[src/rtl/stack_pkg.sv]
// Shared constants, operation encoding and control-word layout for the hardware stack.
package stack_pkg;

    localparam int unsigned STK_DATA_WIDTH = 8;
    localparam int unsigned STK_ADDR_BITS  = 4;
    localparam int unsigned STK_DEPTH      = 15;

    // Bit positions of the stack controls inside the control-unit microcode word
    localparam int unsigned CW_PUSH     = 0;
    localparam int unsigned CW_POP      = 1;
    localparam int unsigned CW_SP_IN    = 2;
    localparam int unsigned CW_BP_IN    = 3;
    localparam int unsigned CW_SP_OUT   = 4;
    localparam int unsigned CW_BP_OUT   = 5;
    localparam int unsigned CW_TOP_OUT  = 6;
    localparam int unsigned CW_CLR_ERR  = 7;
    localparam int unsigned CW_WIDTH    = 8;

    typedef enum logic [2:0] {
        OP_IDLE    = 3'd0,
        OP_LOAD    = 3'd1,
        OP_PUSH    = 3'd2,
        OP_POP     = 3'd3,
        OP_REPLACE = 3'd4
    } stk_op_e;

    // SP load outranks push/pop; push with pop is a replace-top
    function automatic stk_op_e decode_op(input logic push, input logic pop, input logic sp_load);
        stk_op_e op;
        op = OP_IDLE;
        if (sp_load)
            op = OP_LOAD;
        else if (push && pop)
            op = OP_REPLACE;
        else if (push)
            op = OP_PUSH;
        else if (pop)
            op = OP_POP;
        return op;
    endfunction

endpackage

[src/rtl/stack_mem.sv]
// Stack storage: synchronous write port, combinational read port.
import stack_pkg::*;

module stack_mem #(
    parameter int unsigned DATA_WIDTH = STK_DATA_WIDTH,
    parameter int unsigned ADDR_BITS  = STK_ADDR_BITS,
    parameter int unsigned DEPTH      = STK_DEPTH
) (
    input  logic                  clk,
    input  logic                  wr_en,
    input  logic [ADDR_BITS-1:0]  wr_addr,
    input  logic [DATA_WIDTH-1:0] wr_data,
    input  logic [ADDR_BITS-1:0]  rd_addr,
    output logic [DATA_WIDTH-1:0] rd_data_c
);

    logic [DATA_WIDTH-1:0] mem [DEPTH];

    // Out-of-range addresses are dropped on write and read back as zero
    always_ff @(posedge clk) begin
        if (wr_en && (32'(wr_addr) < DEPTH))
            mem[wr_addr] <= wr_data;
    end

    always_comb begin
        rd_data_c = '0;
        if (32'(rd_addr) < DEPTH)
            rd_data_c = mem[rd_addr];
    end

endmodule

[src/rtl/stack_unit.sv]
// Hardware stack with SP/BP registers, sticky overflow/underflow flags and a one-hot bus driver.
import stack_pkg::*;

module stack_unit #(
    parameter int unsigned DATA_WIDTH = STK_DATA_WIDTH,
    parameter int unsigned ADDR_BITS  = STK_ADDR_BITS,
    parameter int unsigned DEPTH      = STK_DEPTH
) (
    input  logic                  clk,
    input  logic                  RESETn,
    input  logic [DATA_WIDTH-1:0] bus_in,
    input  logic                  push,
    input  logic                  pop,
    input  logic                  sp_in,
    input  logic                  bp_in,
    input  logic                  sp_out_en,
    input  logic                  bp_out_en,
    input  logic                  top_out_en,
    input  logic                  clear_err,
    output logic [DATA_WIDTH-1:0] bus_out,
    output logic [DATA_WIDTH-1:0] pop_data,
    output logic                  pop_valid,
    output logic [ADDR_BITS-1:0]  sp,
    output logic [ADDR_BITS-1:0]  bp,
    output logic                  full,
    output logic                  empty,
    output logic                  overflow,
    output logic                  underflow
);

    localparam logic [ADDR_BITS-1:0] DEPTH_A = ADDR_BITS'(DEPTH);

    generate
        if ((2 ** ADDR_BITS) < (DEPTH + 1)) begin : g_bad_params
            $error("stack_unit: ADDR_BITS too narrow to hold DEPTH");
        end
    endgenerate

    stk_op_e               op;
    logic [ADDR_BITS-1:0]  load_val;
    logic                  load_ok;
    logic [ADDR_BITS-1:0]  top_addr;
    logic [DATA_WIDTH-1:0] top_data;

    logic [ADDR_BITS-1:0]  sp_nxt;
    logic [ADDR_BITS-1:0]  bp_nxt;
    logic [DATA_WIDTH-1:0] pop_data_nxt;
    logic                  pop_valid_nxt;
    logic                  ovf_set;
    logic                  unf_set;
    logic                  mem_we;
    logic [ADDR_BITS-1:0]  mem_waddr;

    assign op       = decode_op(push, pop, sp_in);
    assign load_val = bus_in[ADDR_BITS-1:0];
    assign load_ok  = (load_val <= DEPTH_A);
    assign top_addr = sp - ADDR_BITS'(1);

    stack_mem #(
        .DATA_WIDTH (DATA_WIDTH),
        .ADDR_BITS  (ADDR_BITS),
        .DEPTH      (DEPTH)
    ) u_mem (
        .clk       (clk),
        .wr_en     (mem_we),
        .wr_addr   (mem_waddr),
        .wr_data   (bus_in),
        .rd_addr   (top_addr),
        .rd_data_c (top_data)
    );

    // Next-state for SP, pop result, memory write and error events
    always_comb begin
        sp_nxt        = sp;
        bp_nxt        = bp;
        pop_data_nxt  = pop_data;
        pop_valid_nxt = 1'b0;
        ovf_set       = 1'b0;
        unf_set       = 1'b0;
        mem_we        = 1'b0;
        mem_waddr     = sp;

        unique case (op)
            OP_LOAD: begin
                if (load_ok)
                    sp_nxt = load_val;
                else
                    ovf_set = 1'b1;
            end
            OP_PUSH: begin
                if (full) begin
                    ovf_set = 1'b1;
                end else begin
                    mem_we = 1'b1;
                    sp_nxt = sp + ADDR_BITS'(1);
                end
            end
            OP_POP: begin
                if (empty) begin
                    unf_set = 1'b1;
                end else begin
                    pop_data_nxt  = top_data;
                    pop_valid_nxt = 1'b1;
                    sp_nxt        = top_addr;
                end
            end
            OP_REPLACE: begin
                pop_valid_nxt = 1'b1;
                if (empty) begin
                    pop_data_nxt = bus_in;
                end else begin
                    pop_data_nxt = top_data;
                    mem_we       = 1'b1;
                    mem_waddr    = top_addr;
                end
            end
            default: ;
        endcase

        if (bp_in)
            bp_nxt = load_val;
    end

    always_ff @(posedge clk or negedge RESETn) begin
        if (!RESETn) begin
            sp        <= '0;
            bp        <= '0;
            pop_data  <= '0;
            pop_valid <= 1'b0;
            overflow  <= 1'b0;
            underflow <= 1'b0;
            full      <= 1'b0;
            empty     <= 1'b1;
        end else begin
            sp        <= sp_nxt;
            bp        <= bp_nxt;
            pop_data  <= pop_data_nxt;
            pop_valid <= pop_valid_nxt;
            // A fresh error wins over a simultaneous clear
            overflow  <= ovf_set | (overflow  & ~clear_err);
            underflow <= unf_set | (underflow & ~clear_err);
            full      <= (sp_nxt == DEPTH_A);
            empty     <= (sp_nxt == '0);
        end
    end

    // Bus driver: exactly one enable selects a source, anything else drives zero
    always_comb begin
        bus_out = '0;
        unique case ({top_out_en, sp_out_en, bp_out_en})
            3'b100:  bus_out = empty ? '0 : top_data;
            3'b010:  bus_out = DATA_WIDTH'(sp);
            3'b001:  bus_out = DATA_WIDTH'(bp);
            default: bus_out = '0;
        endcase
    end

endmodule

[config.mk]
export PLATFORM = ihp-sg13g2
export DESIGN_NAME = stack_unit
export DESIGN_NICKNAME = d
export VERILOG_FILES = /design/src/rtl/stack_pkg.sv /design/src/rtl/stack_mem.sv /design/src/rtl/stack_unit.sv
export SDC_FILE = /design/constraint.sdc
export NUM_CORES = 1
export LEC_CHECK = 0
export BUFFER_PORTS_ARGS = -buffer_cell sg13g2_buf_2
export CORE_MARGIN = 20
export CORE_UTILIZATION = 51
export DETAILED_ROUTE_END_ITERATION = 10
export PLACE_DENSITY = 0.76
export SYNTH_ARGS = -nofsm -noshare
export SYNTH_HDL_FRONTEND = slang
export SYNTH_SLANG_ARGS = --single-unit
export TNS_END_PERCENT = 50
[constraint.sdc]
create_clock -name clk -period 1.3 [get_ports clk]
set_input_delay 0.13 -clock clk [delete_from_list [all_inputs] [get_ports clk]]
set_output_delay 0.13 -clock clk [all_outputs]
set_load 0.03 [all_outputs]
==> flow_metrics.tcl, run 1 <==
set metrics [dict create \
    synthesis.area_mm2 0.01281 \
    drv_cap 0 \
    clock-sinks 141 \
    fmax_ghz 0.5680 \
    synth.area.top_cells "dfrbpq_1, mux2_1, nand2b_1" \
    synth_comb_area_leader "multiplexers" \
    max_stage_delay_ps 230 \
    globalRouteOverflowTotal 0 \
    rsz0062_at_grt "yes" \
    antenna_found_initial 0 \
    endpoint_kind "output port" \
    rows 41 \
    cp.required_ps 1170 \
    synthXorXnorAreaFrac_pct 0.3399 \
    place_congestion 0.5277 \
    drv_fanout 1 \
    grt.busiest_layer "Metal2" \
    fin_skew_ps 9.275 \
    worstSetupPathType "flop to output port" \
    drc 0 \
    dr_wl_metal4_um 1287 \
    worstPathArrival_ps 1630 \
    placed_cells 836 \
    nFillCells 1062 \
    insertion_delay_ps 370 \
    fin_nets 928 \
    synth.area.mux_share_pct 21.32 \
    io_buffers 46 \
    cts.clk_slew.worst_paths_ps 30 \
    crit_fanout 5 \
    cts_buffers 49 \
    area_growth_pct 32.23 \
    slew_violations 0 \
    dieArea_mm2 0.03940 \
    taps 0 \
    grt_max_degree 17 \
    wl_um 28050 \
    grt_usage_pct 9.288 \
    design_area_mm2 0.01694 \
    ir_drop_mv 24.82 \
    die_w_um 198.5 \
    grt_use_metal3_pct 15.19 \
    wl_metal2_um 14420 \
    drive_above_1_share_pct 20.63 \
    htree_levels 5 \
    use_metal2_pct 22.65 \
    crit_slowest_cell "dfrbpq_2" \
    hold_viol_final 0 \
    synth_area_leader_cell "dfrbpq_1" \
    ys_types 35 \
    wl_metal3_um 12340 \
    hpwl_um 20120 \
    die_y_um 198.5 \
    wl_per_cell_um 30.46 \
    cts.path.max_buffers 3 \
    cp_common_cell "o21ai_1" \
    postSynthCellCount 616 \
    power_mw 18.21 \
    io_pins 47 \
    powerDensity_mw_per_mm2 1075 \
    tightest_slew_ps 257.1 \
    finalNonFillerCells 921 \
    start_kind "flop" \
    crit_buf_inv 5 \
    hold_class "input port to flop" \
    status "finished, violations left" \
    path_delay_family "compound AO/OA/AOI/OAI gates" \
    ant_nets 0 \
    finalSetupViolCount 70 \
    finalCritPeriodShare_pct 135.4 \
    start_util_pct 52.35 \
    root_buffer "buf_8" \
    crit_chain "buf_8, buf_1, buf_2, buf_1, nand3_1, o21ai_1, o21ai_1, o21ai_1, a21o_1, buf_8" \
    viasPerCell 6.123 \
    core_mm2 0.02447 \
    postSynthAreaPerCell_um2 20.80 \
    diodes 0 \
    slew-limit-headroom_pct 89.75 \
    synth_compound_area_share_pct 7.855 \
    violations "fanout limit, setup timing" \
    yosys_warnings 1 \
    first_iter_violations 312 \
    setup_ws_ps -460.5 \
    use_metal4_pct 0.1592 \
    period_minus_slack_ps 1761 \
    ys_seq_area_share_pct 53.92 \
    synthSimpleGateAreaFrac_pct 10.91 \
    place_area_mm2 0.01473 \
    synth_top_area_share_pct 53.92 \
    ys_ff_latch 141 \
    grt_pass1_wl_um 41320 \
    grt_pass1_vias 5806 \
    vias 5639 \
    drt_first_pass_iters 5 \
    cts_tree "done" \
    cellLeakagePower_nw 617.6 \
]
[synthesized netlist by cell type]
| library cell | number |
|---|---|
| dfrbpq_1 | 141 |
| mux2_1 | 140 |
| nand2b_1 | 38 |
| o21ai_1 | 33 |
| buf_1 | 31 |
| inv_1 | 26 |
| buf_2 | 24 |
| a221oi_1 | 23 |
| nor2_1 | 23 |
| nor2b_1 | 19 |
| nand2_1 | 18 |
| a22oi_1 | 17 |
| nand3b_1 | 13 |
| a21o_1 | 12 |
| nand3_1 | 8 |
| and2_1 | 6 |
| mux4_1 | 5 |
| nor3_1 | 5 |
| or3_1 | 5 |
| a21oi_1 | 4 |
| buf_4 | 4 |
| nand4_1 | 3 |
| nor4_1 | 3 |
| xnor2_1 | 3 |
| nor3_2 | 2 |
| and3_1 | 1 |
| buf_16 | 1 |
| buf_8 | 1 |
| inv_2 | 1 |
| nand2b_2 | 1 |
| nor2_2 | 1 |
| nor4_2 | 1 |
| or2_1 | 1 |
| or4_1 | 1 |
| tiehi | 1 |
[sequential cells by signal, indices dropped and copies added (netlist names)]
register	cells
bp	4
empty	1
full	1
overflow	1
pop_data	8
pop_valid	1
sp	4
u_mem.mem	120
underflow	1
[timing repair]
action                     in CTS  in global routing
hold buffers                    5                  3
hold endpoints to repair        8                  4
pin swaps                      13                 26
setup endpoints to repair     115                135
setup buffers                   4                 14
gates resized for setup        23                 56
[path summary, 6_finish.rpt]
path | start | to | slack, ps | depth (start not counted)
setup / recovery | sp[1] | bus_out[3] | -460 | 10
hold / removal | bus_in[4] | u_mem.mem[5][4] | 50 | 2
setup reg to reg | sp[1] | pop_data[7] | -150 | 9
hold reg to reg | u_mem.mem[7][0] | u_mem.mem[7][0] | 300 | 2
max in group asynchronous | RESETn | pop_data[7] | 610 | 3
min in group asynchronous | RESETn | pop_data[0] | 390 | 2
[layout make-up]
| cell class | count | area, µm² | share of cell area, % |
|---|---|---|---|
| Timing Repair Buffer | 185 | 2172 | 12.82 |
| Tie cell | 120 | 870.9 | 5.141 |
| Sequential cell | 141 | 6913 | 40.81 |
| Inverter | 27 | 148.8 | 0.8782 |
| Clock inverter | 13 | 70.76 | 0.4177 |
| Multi-Input combinational cell | 386 | 5262 | 31.06 |
| Clock buffer | 49 | 1504 | 8.879 |
[report_power, final]
group          switching, mW  internal [mW]
clock network           1.59           3.67
logic                   1.81           2.17
registers              0.681           8.29
[metrics by stage]
stage                     setup WS [ps]  hold WS (ps)  setup TNS, ps  util (%)
after floorplan                  -4.048         227.0         -8.096         -
after global placement           -100.3         290.7          -1992     60.20
after detailed placement         -99.89         292.5          -3538     60.20
after CTS                        -410.9         6.574          -3210     67.46
after global routing             -615.5         3.952         -17420     69.22
final                            -460.5         45.56          -8625     69.22
[logic make-up after synthesis]
logic type      Yosys count
simple gates            149
xor+xnor                  3
buf+inv                  88
mux                     145
other cells               1
compound gates           89
flops                   141
[worst reg2reg max path, stage by stage, from the launching register on]
cell      delay, ps
dfrbpq_2        220
buf_8           100
nor2_2          100
buf_2           110
buf_8            80
nand2_2          50
a221oi_1        150
a22oi_1         180
buf_1           120
a221oi_1        170
[layer usage]
layer   part of all wire (%)  vias to the layer above
Metal2                    51                     2666
Metal1                     -                     2769
Metal3                    44                      201
Metal5                 0.050                        -
Metal4                   4.6                        3
[cells in the final DEF, fill, tap and decap left out, types with 2 or more instances in the layout]
master | Yosys | layout
tiehi | 1 | 120
nor3_2 | 2 | 5
dlygate4sd3_1 | 0 | 8
nor2_2 | 1 | 10
buf_16 | 1 | 17
nand3b_1 | 13 | 13
buf_1 | 31 | 66
a21o_1 | 12 | 12
nor2b_1 | 19 | 18
a21oi_1 | 4 | 3
mux4_1 | 5 | 5
xnor2_1 | 3 | 3
o21ai_1 | 33 | 33
a221oi_1 | 23 | 23
mux2_1 | 140 | 140
and2_2 | 0 | 3
dfrbpq_1 | 141 | 138
nor3_1 | 5 | 2
dfrbpq_2 | 0 | 3
nor2_1 | 23 | 14
and2_1 | 6 | 3
inv_1 | 26 | 39
nand3_1 | 8 | 8
nand4_1 | 3 | 3
buf_2 | 24 | 68
nor4_1 | 3 | 3
buf_8 | 1 | 65
a22oi_1 | 17 | 17
or3_1 | 5 | 5
nand2b_1 | 38 | 38
nand2_2 | 0 | 4
buf_4 | 4 | 10
nand2_1 | 18 | 14
Power figures use the tool's default switching activity.
==> run 2, diff against run 1 <==
Settings changed: RECOVER_POWER from default to 100, SYNTH_HIERARCHICAL from default to 1.
==> run 2 against run 1 <==
Net effect: design area is 1.3% higher; clock power about the same; the flow still finishes with violations (fanout limit, setup timing); sequential share of layout area is 0.54 points lower; worst setup slack got worse by 120 ps; critical path depth unchanged; via count down 6.1%; critical path type unchanged; largest cell class unchanged; first-iteration DRC count shrank 17%; worst hold slack worse by 11 ps; non-clock buffer count up 3; sequential power rose by 0.6%.
==> flow_metrics.tcl, run 2 <==
set metrics [dict create \
    antenna_found_initial 0 \
    taps 0 \
    synth_area_leader_cell "dfrbpq_1" \
    synth_ff_type "dfrbpq_1" \
    die_w_um 200.1 \
    rsz0062_at_grt "yes" \
    insertion_delay_ps 380 \
    path_depth 10 \
    holdWs_ps 34.38 \
    top_register "u_mem/mem" \
    die_y_um 200.1 \
    synth.area.top_cells "dfrbpq_1, mux2_1, mux4_1" \
    grt_pass1_vias 5563 \
    ir_drop_mv 10.71 \
    drive_above_1_share_pct 21.37 \
    largest_reg_flops 120 \
    io_buffers 46 \
    grt_usage_pct 8.802 \
    fmax_ghz 0.5328 \
    power_mw 18.77 \
    globalRouteOverflowTotal 0 \
    setup.worst_path.end "bus_out[0]" \
    cts.clk_slew.worst_paths_ps 30 \
    cts_tree "done" \
    hpwl_um 18440 \
    yosys_warnings 4 \
    ys_types 39 \
    cp.required_ps 1170 \
    ys_seq_area_share_pct 52.85 \
    setup_ws_ps -577.0 \
    start_kind "flop" \
    fin_skew_ps 15.69 \
    finalCritPeriodShare_pct 144.4 \
    synthesis.area_mm2 0.01307 \
    drc 0 \
    first_iter_violations 259 \
    crit_start "sp[1]" \
    tightest_slew_ps 267.7 \
    rr_worst_depth 12 \
    powerDensity_mw_per_mm2 1093 \
    rrSetupSlack_ps -280 \
    slew-limit-headroom_pct 89.32 \
    endpoint_kind "output port" \
    drv_fanout 1 \
    path_delay_family "buffers and inverters" \
    place_ws_ps -268.6 \
    slew_violations 0 \
    cellLeakagePower_nw 634.6 \
    grt_pass1_wl_um 39690 \
    cts.path.max_buffers 3 \
    worstReg2RegEnd "u_mem/mem[7][3]" \
    core_mm2 0.02477 \
    postSynthCellCount 571 \
    start_util_pct 52.76 \
    violations "fanout limit, setup timing" \
    wl_per_cell_um 29.27 \
    place_congestion 0.5046 \
    area_growth_pct 31.38 \
    grt_max_degree 17 \
    ant_nets 0 \
    synth.most_common_cell "mux2_1" \
    drt_first_pass_iters 4 \
    crit_buf_inv 4 \
    viasPerCell 5.956 \
    tns_ps -34030 \
    hold_viol_final 0 \
    max_stage_delay_ps 210 \
    crit_chain "or3_1, xnor2_1, buf_8, buf_2, buf_8, mux4_1, a21oi_2, nand2_2, nand2_2, buf_4" \
    ys_ff_latch 141 \
    crit_fanout 8 \
    finalSetupViolCount 139 \
    drv_cap 0 \
    postSynthAreaPerCell_um2 22.89 \
    final_common_cell "mux2_1" \
    rows 41 \
    clock-sinks 141 \
    layout_common_cells "mux2_1, dfrbpq_1, tiehi" \
    crit_slowest_cell "dfrbpq_2" \
    r2r-start "sp[1]" \
    nFillCells 1037 \
    status "finished, violations left" \
    dieArea_mm2 0.04003 \
    root_buffer "buf_8" \
    htree_levels 5 \
    synth_top_area_share_pct 52.85 \
    period_minus_slack_ps 1877 \
    worstPathArrival_ps 1750 \
    io_pins 47 \
    diodes 0 \
    fin_nets 896 \
    synth_commonest_cells "mux2_1, dfrbpq_1, nor2_1" \
    reg_top3 "u_mem/mem: 120 flops, pop_data: 8 flops" \
    vias 5295 \
    hold_class "input port to flop" \
    wl_um 26020 \
    cts_buffers 49 \
    worstSetupPathType "flop to output port" \
]
[run 2: cell types whose count changed after synthesis, sizes merged, moves of 12 or more]
| cell | delta |
|---|---|
| a221oi | -22 |
| o21ai | -18 |
| nor2 | +21 |
| mux4 | +13 |
| inv | -15 |
| nand2b | -25 |
| a21oi | +22 |
| nor3 | +12 |
[run 2: worst min-delay path by stage]
stage | slack (ps) | start | cells past startpoint | end
final | 30 | bus_in[4] | 2 | u_mem/mem[5][4]
after global routing | 20 | bus_in[4] | 2 | u_mem/mem[6][4]
after CTS | 10 | bus_in[4] | 2 | u_mem/mem[5][4]
after detailed placement | 300 | pop_data[6] | 2 | pop_data[6]
after global placement | 300 | pop_data[7] | 2 | pop_data[7]
after floorplan | 230 | RESETn | 0 | bp[0]
[run 2: where the power goes]
group          internal [mW]  switching, mW
clock network           3.67           1.59
registers               8.35          0.663
logic                   2.57           1.92
[run 2: kinds of logic (layout without fill, tap and decap cells)]
| logic type | after synthesis | in the layout | synth area share (%) |
|---|---|---|---|
| flops | 141 | 141 | 52.85 |
| compound gates | 54 | 54 | 4.066 |
| xor+xnor | 9 | 9 | 0.9996 |
| simple gates | 139 | 139 | 9.996 |
| buf+inv | 63 | 262 | 6.511 |
| mux | 164 | 164 | 25.52 |
| other cells | 1 | 120 | 0.05553 |
[run 2: cell type report]
| class | count | area (µm²) | share of cell area (%) |
|---|---|---|---|
| sequential | 141 | 6913 | 40.26 |
| multi-input combinational | 366 | 5505 | 32.06 |
| timing repair buffer | 188 | 2241 | 13.05 |
| clock buffer | 49 | 1504 | 8.760 |
| tie | 120 | 870.9 | 5.072 |
| clock inverter | 13 | 70.76 | 0.4121 |
| inverter | 12 | 65.32 | 0.3804 |
[run 2: metrics by stage]
stage | instance area, µm² | util (%) | instances
after floorplan | 14000 | - | 690
after global placement | 14830 | 59.88 | 798
after detailed placement | 14830 | 59.88 | 798
after CTS | 16960 | 68.48 | 875
after global routing | 17170 | 69.31 | 889
final | 17170 | 69.31 | 889
[run 2: layer usage]
metal	part of all wire (%)	wire (µm)	global-route usage (%)
Metal3	43	11200	14.00
Metal5	0.046	12	0
Metal4	3.2	831	0.4356
Metal2	54	13970	21.65
[run 2: what timing repair did]
action | 4_1_cts | 5_1_grt
gates resized for setup | 55 | 23
hold buffers | 7 | 0
setup endpoints to repair | 138 | 138
hold endpoints to repair | 15 | 0
pin swaps | 11 | 12
setup buffers | 9 | 26
==> run 3, diff against run 2 <==
Settings changed: HOLD_SLACK_MARGIN from default to 0.12, REMOVE_ABC_BUFFERS from default to 1.
Clock period 1.3 ns to 2.09 ns, I/O delays scaled along.
==> run 3 against run 2 <==
Net effect: first-iteration DRC count shrank 7.3%; combinational power decreased by 46%; core utilization down 4.1 points; global-route usage decreased by 0.64 points; worst setup slack improved by 660 ps; the run ends with fanout limit unresolved; clock-buffer cell count stayed put; sequential power fell by 38%.
==> flow_metrics.tcl, run 3 (synthesized netlist as in run 2, its figures left out) <==
set metrics [dict create \
    status "finished, violations left" \
    violations "fanout limit" \
    insertion_delay_ps 370 \
    worstPathArrival_ps 1800 \
    diodes 0 \
    ant_nets 0 \
    top_register "u_mem/mem" \
    drt_first_pass_iters 4 \
    globalRouteOverflowTotal 0 \
    clock-sinks 141 \
    crit_fanout 8 \
    finalSetupViolCount 0 \
    grt_usage_pct 8.159 \
    drv_fanout 1 \
    rrSetupSlack_ps 210 \
    wl_per_cell_um 28.43 \
    cp.required_ps 1880 \
    worstSetupPathType "flop to output port" \
    place_congestion 0.4610 \
    die_w_um 200.1 \
    cts.clk_slew.worst_paths_ps 20 \
    nFillCells 1110 \
    design_area_mm2 0.01616 \
    finalCritPeriodShare_pct 95.97 \
    rows 41 \
    fin_nets 854 \
    first_iter_violations 240 \
    cts.path.max_buffers 3 \
    wl_um 24080 \
    start_util_pct 52.76 \
    cts_buffers 49 \
    fmax_ghz 0.4986 \
    min_to "overflow" \
    hp-start "sp_in" \
    start_kind "flop" \
    taps 0 \
    slew_violations 0 \
    tns_ps 0 \
    powerDensity_mw_per_mm2 697.3 \
    place_area_mm2 0.01406 \
    grt_pass1_vias 5337 \
    hold_viol_final 0 \
    vias 5015 \
    layout_common_cells "mux2_1, dfrbpq_1, tiehi" \
    core_mm2 0.02477 \
    worstReg2RegEnd "u_mem/mem[12][7]" \
    die_y_um 200.1 \
    viasPerCell 5.921 \
    io_buffers 46 \
    endpoint_kind "output port" \
    tightest_slew_ps 407.9 \
    io_pins 47 \
    grt_max_degree 17 \
    drv_cap 0 \
    grt_pass1_wl_um 36990 \
    root_buffer "buf_8" \
    fin_util_pct 65.24 \
    multi_input_comb_area_mm2 0.005374 \
    r2r-start "empty" \
    period_minus_slack_ps 2006 \
    fin_skew_ps 5.338 \
    area_growth_pct 23.66 \
    drc 0 \
    final_common_cell "mux2_1" \
    dieArea_mm2 0.04003 \
    hpwl_um 17150 \
    ir_drop_mv 7.622 \
    rsz0062_at_grt "yes" \
    regArea_mm2 0.006913 \
    rr_worst_depth 7 \
    htree_levels 5 \
    slew-limit-headroom_pct 83.73 \
    antenna_found_initial 0 \
    largest_reg_flops 120 \
    hold_class "input port to flop" \
    drive_above_1_share_pct 16.06 \
    reg_top3 "u_mem/mem: 120 flops, pop_data: 8 flops" \
    cellLeakagePower_nw 667.5 \
    cts_tree "done" \
    hold_path_depth 4 \
]
[run 3: cell types whose count changed in the layout (fill, tap and decap cells not counted), moves of 11 or more]
cell,before,now
buf_1,106,84
buf_2,27,38
nor2_2,20,8
buf_8,72,37
nor2_1,25,37
[run 3: where the power goes]
group / total [mW] / internal, mW / switching, mW
sequential: 5.60 / 5.20 / 0.404
clock: 3.26 / 2.28 / 0.978
combinational: 2.41 / 1.36 / 1.04
total: 11.3 / 8.84 / 2.42
[run 3: final cells by class]
| cell class | instances | area share [%] |
|---|---|---|
| timing repair buffer | 146 | 8.409 |
| clock buffer | 49 | 9.307 |
| multi-input combinational | 366 | 33.25 |
| tie | 120 | 5.389 |
| sequential | 141 | 42.78 |
| clock inverter | 13 | 0.4379 |
| inverter | 12 | 0.4266 |
[run 3: repair_timing]
item / 4_1_cts / 5_1_grt
endpoints found under the setup margin: 8 / 8
pin swaps: 4 / 9
setup buffers: 12 / 14
hold buffers: 11 / 0
gates resized for setup: 16 / 23
endpoints found under the hold margin: 21 / 0
[run 3: metrics by stage]
step / total power [mW] / instances / hold slack (ps) / setup WS [ps]
6_report: 11.27 / 847 / 166.7 / 84.23
5_1_grt: 11.71 / 847 / 153.6 / -20.95
4_1_cts: 11.20 / 833 / 125.7 / 13.12
3_5_place_dp: 7.822 / 748 / 293.9 / 212.8
3_3_place_gp: 7.725 / 748 / 294.4 / 225.7
2_1_floorplan: 7.205 / 639 / 296.8 / -805.1
[run 3: worst max-delay path, stage by stage (launching register included)]
cell	delay, ps
dfrbpq_2	210
buf_1	90
or3_1	150
xnor2_1	90
buf_2	110
buf_2	160
nor4_1	240
a21o_1	160
and2_1	100
buf_2	120
[run 3: per-layer routing]
layer / global-route usage [%] / vias up / wire length, µm / share of wire [%]
Metal5: 0 / - / 58 / 0.24
Metal1: - / 2567 / - / -
Metal4: 0.1005 / 4 / 655 / 2.7
Metal2: 20.53 / 2330 / 12800 / 53
Metal3: 12.86 / 114 / 10570 / 44
[run 3: worst max-delay path by stage]
stage	from	to	slack (ps)	cells after the start
floorplan	sp[0]	bus_out[0]	-810	7
global placement	sp[1]	bus_out[2]	230	10
detailed placement	sp_in	u_mem/mem[12][5]	210	9
CTS	sp[0]	bus_out[1]	10	10
global route	sp[0]	bus_out[7]	-20	9
finish	sp[0]	bus_out[7]	80	9
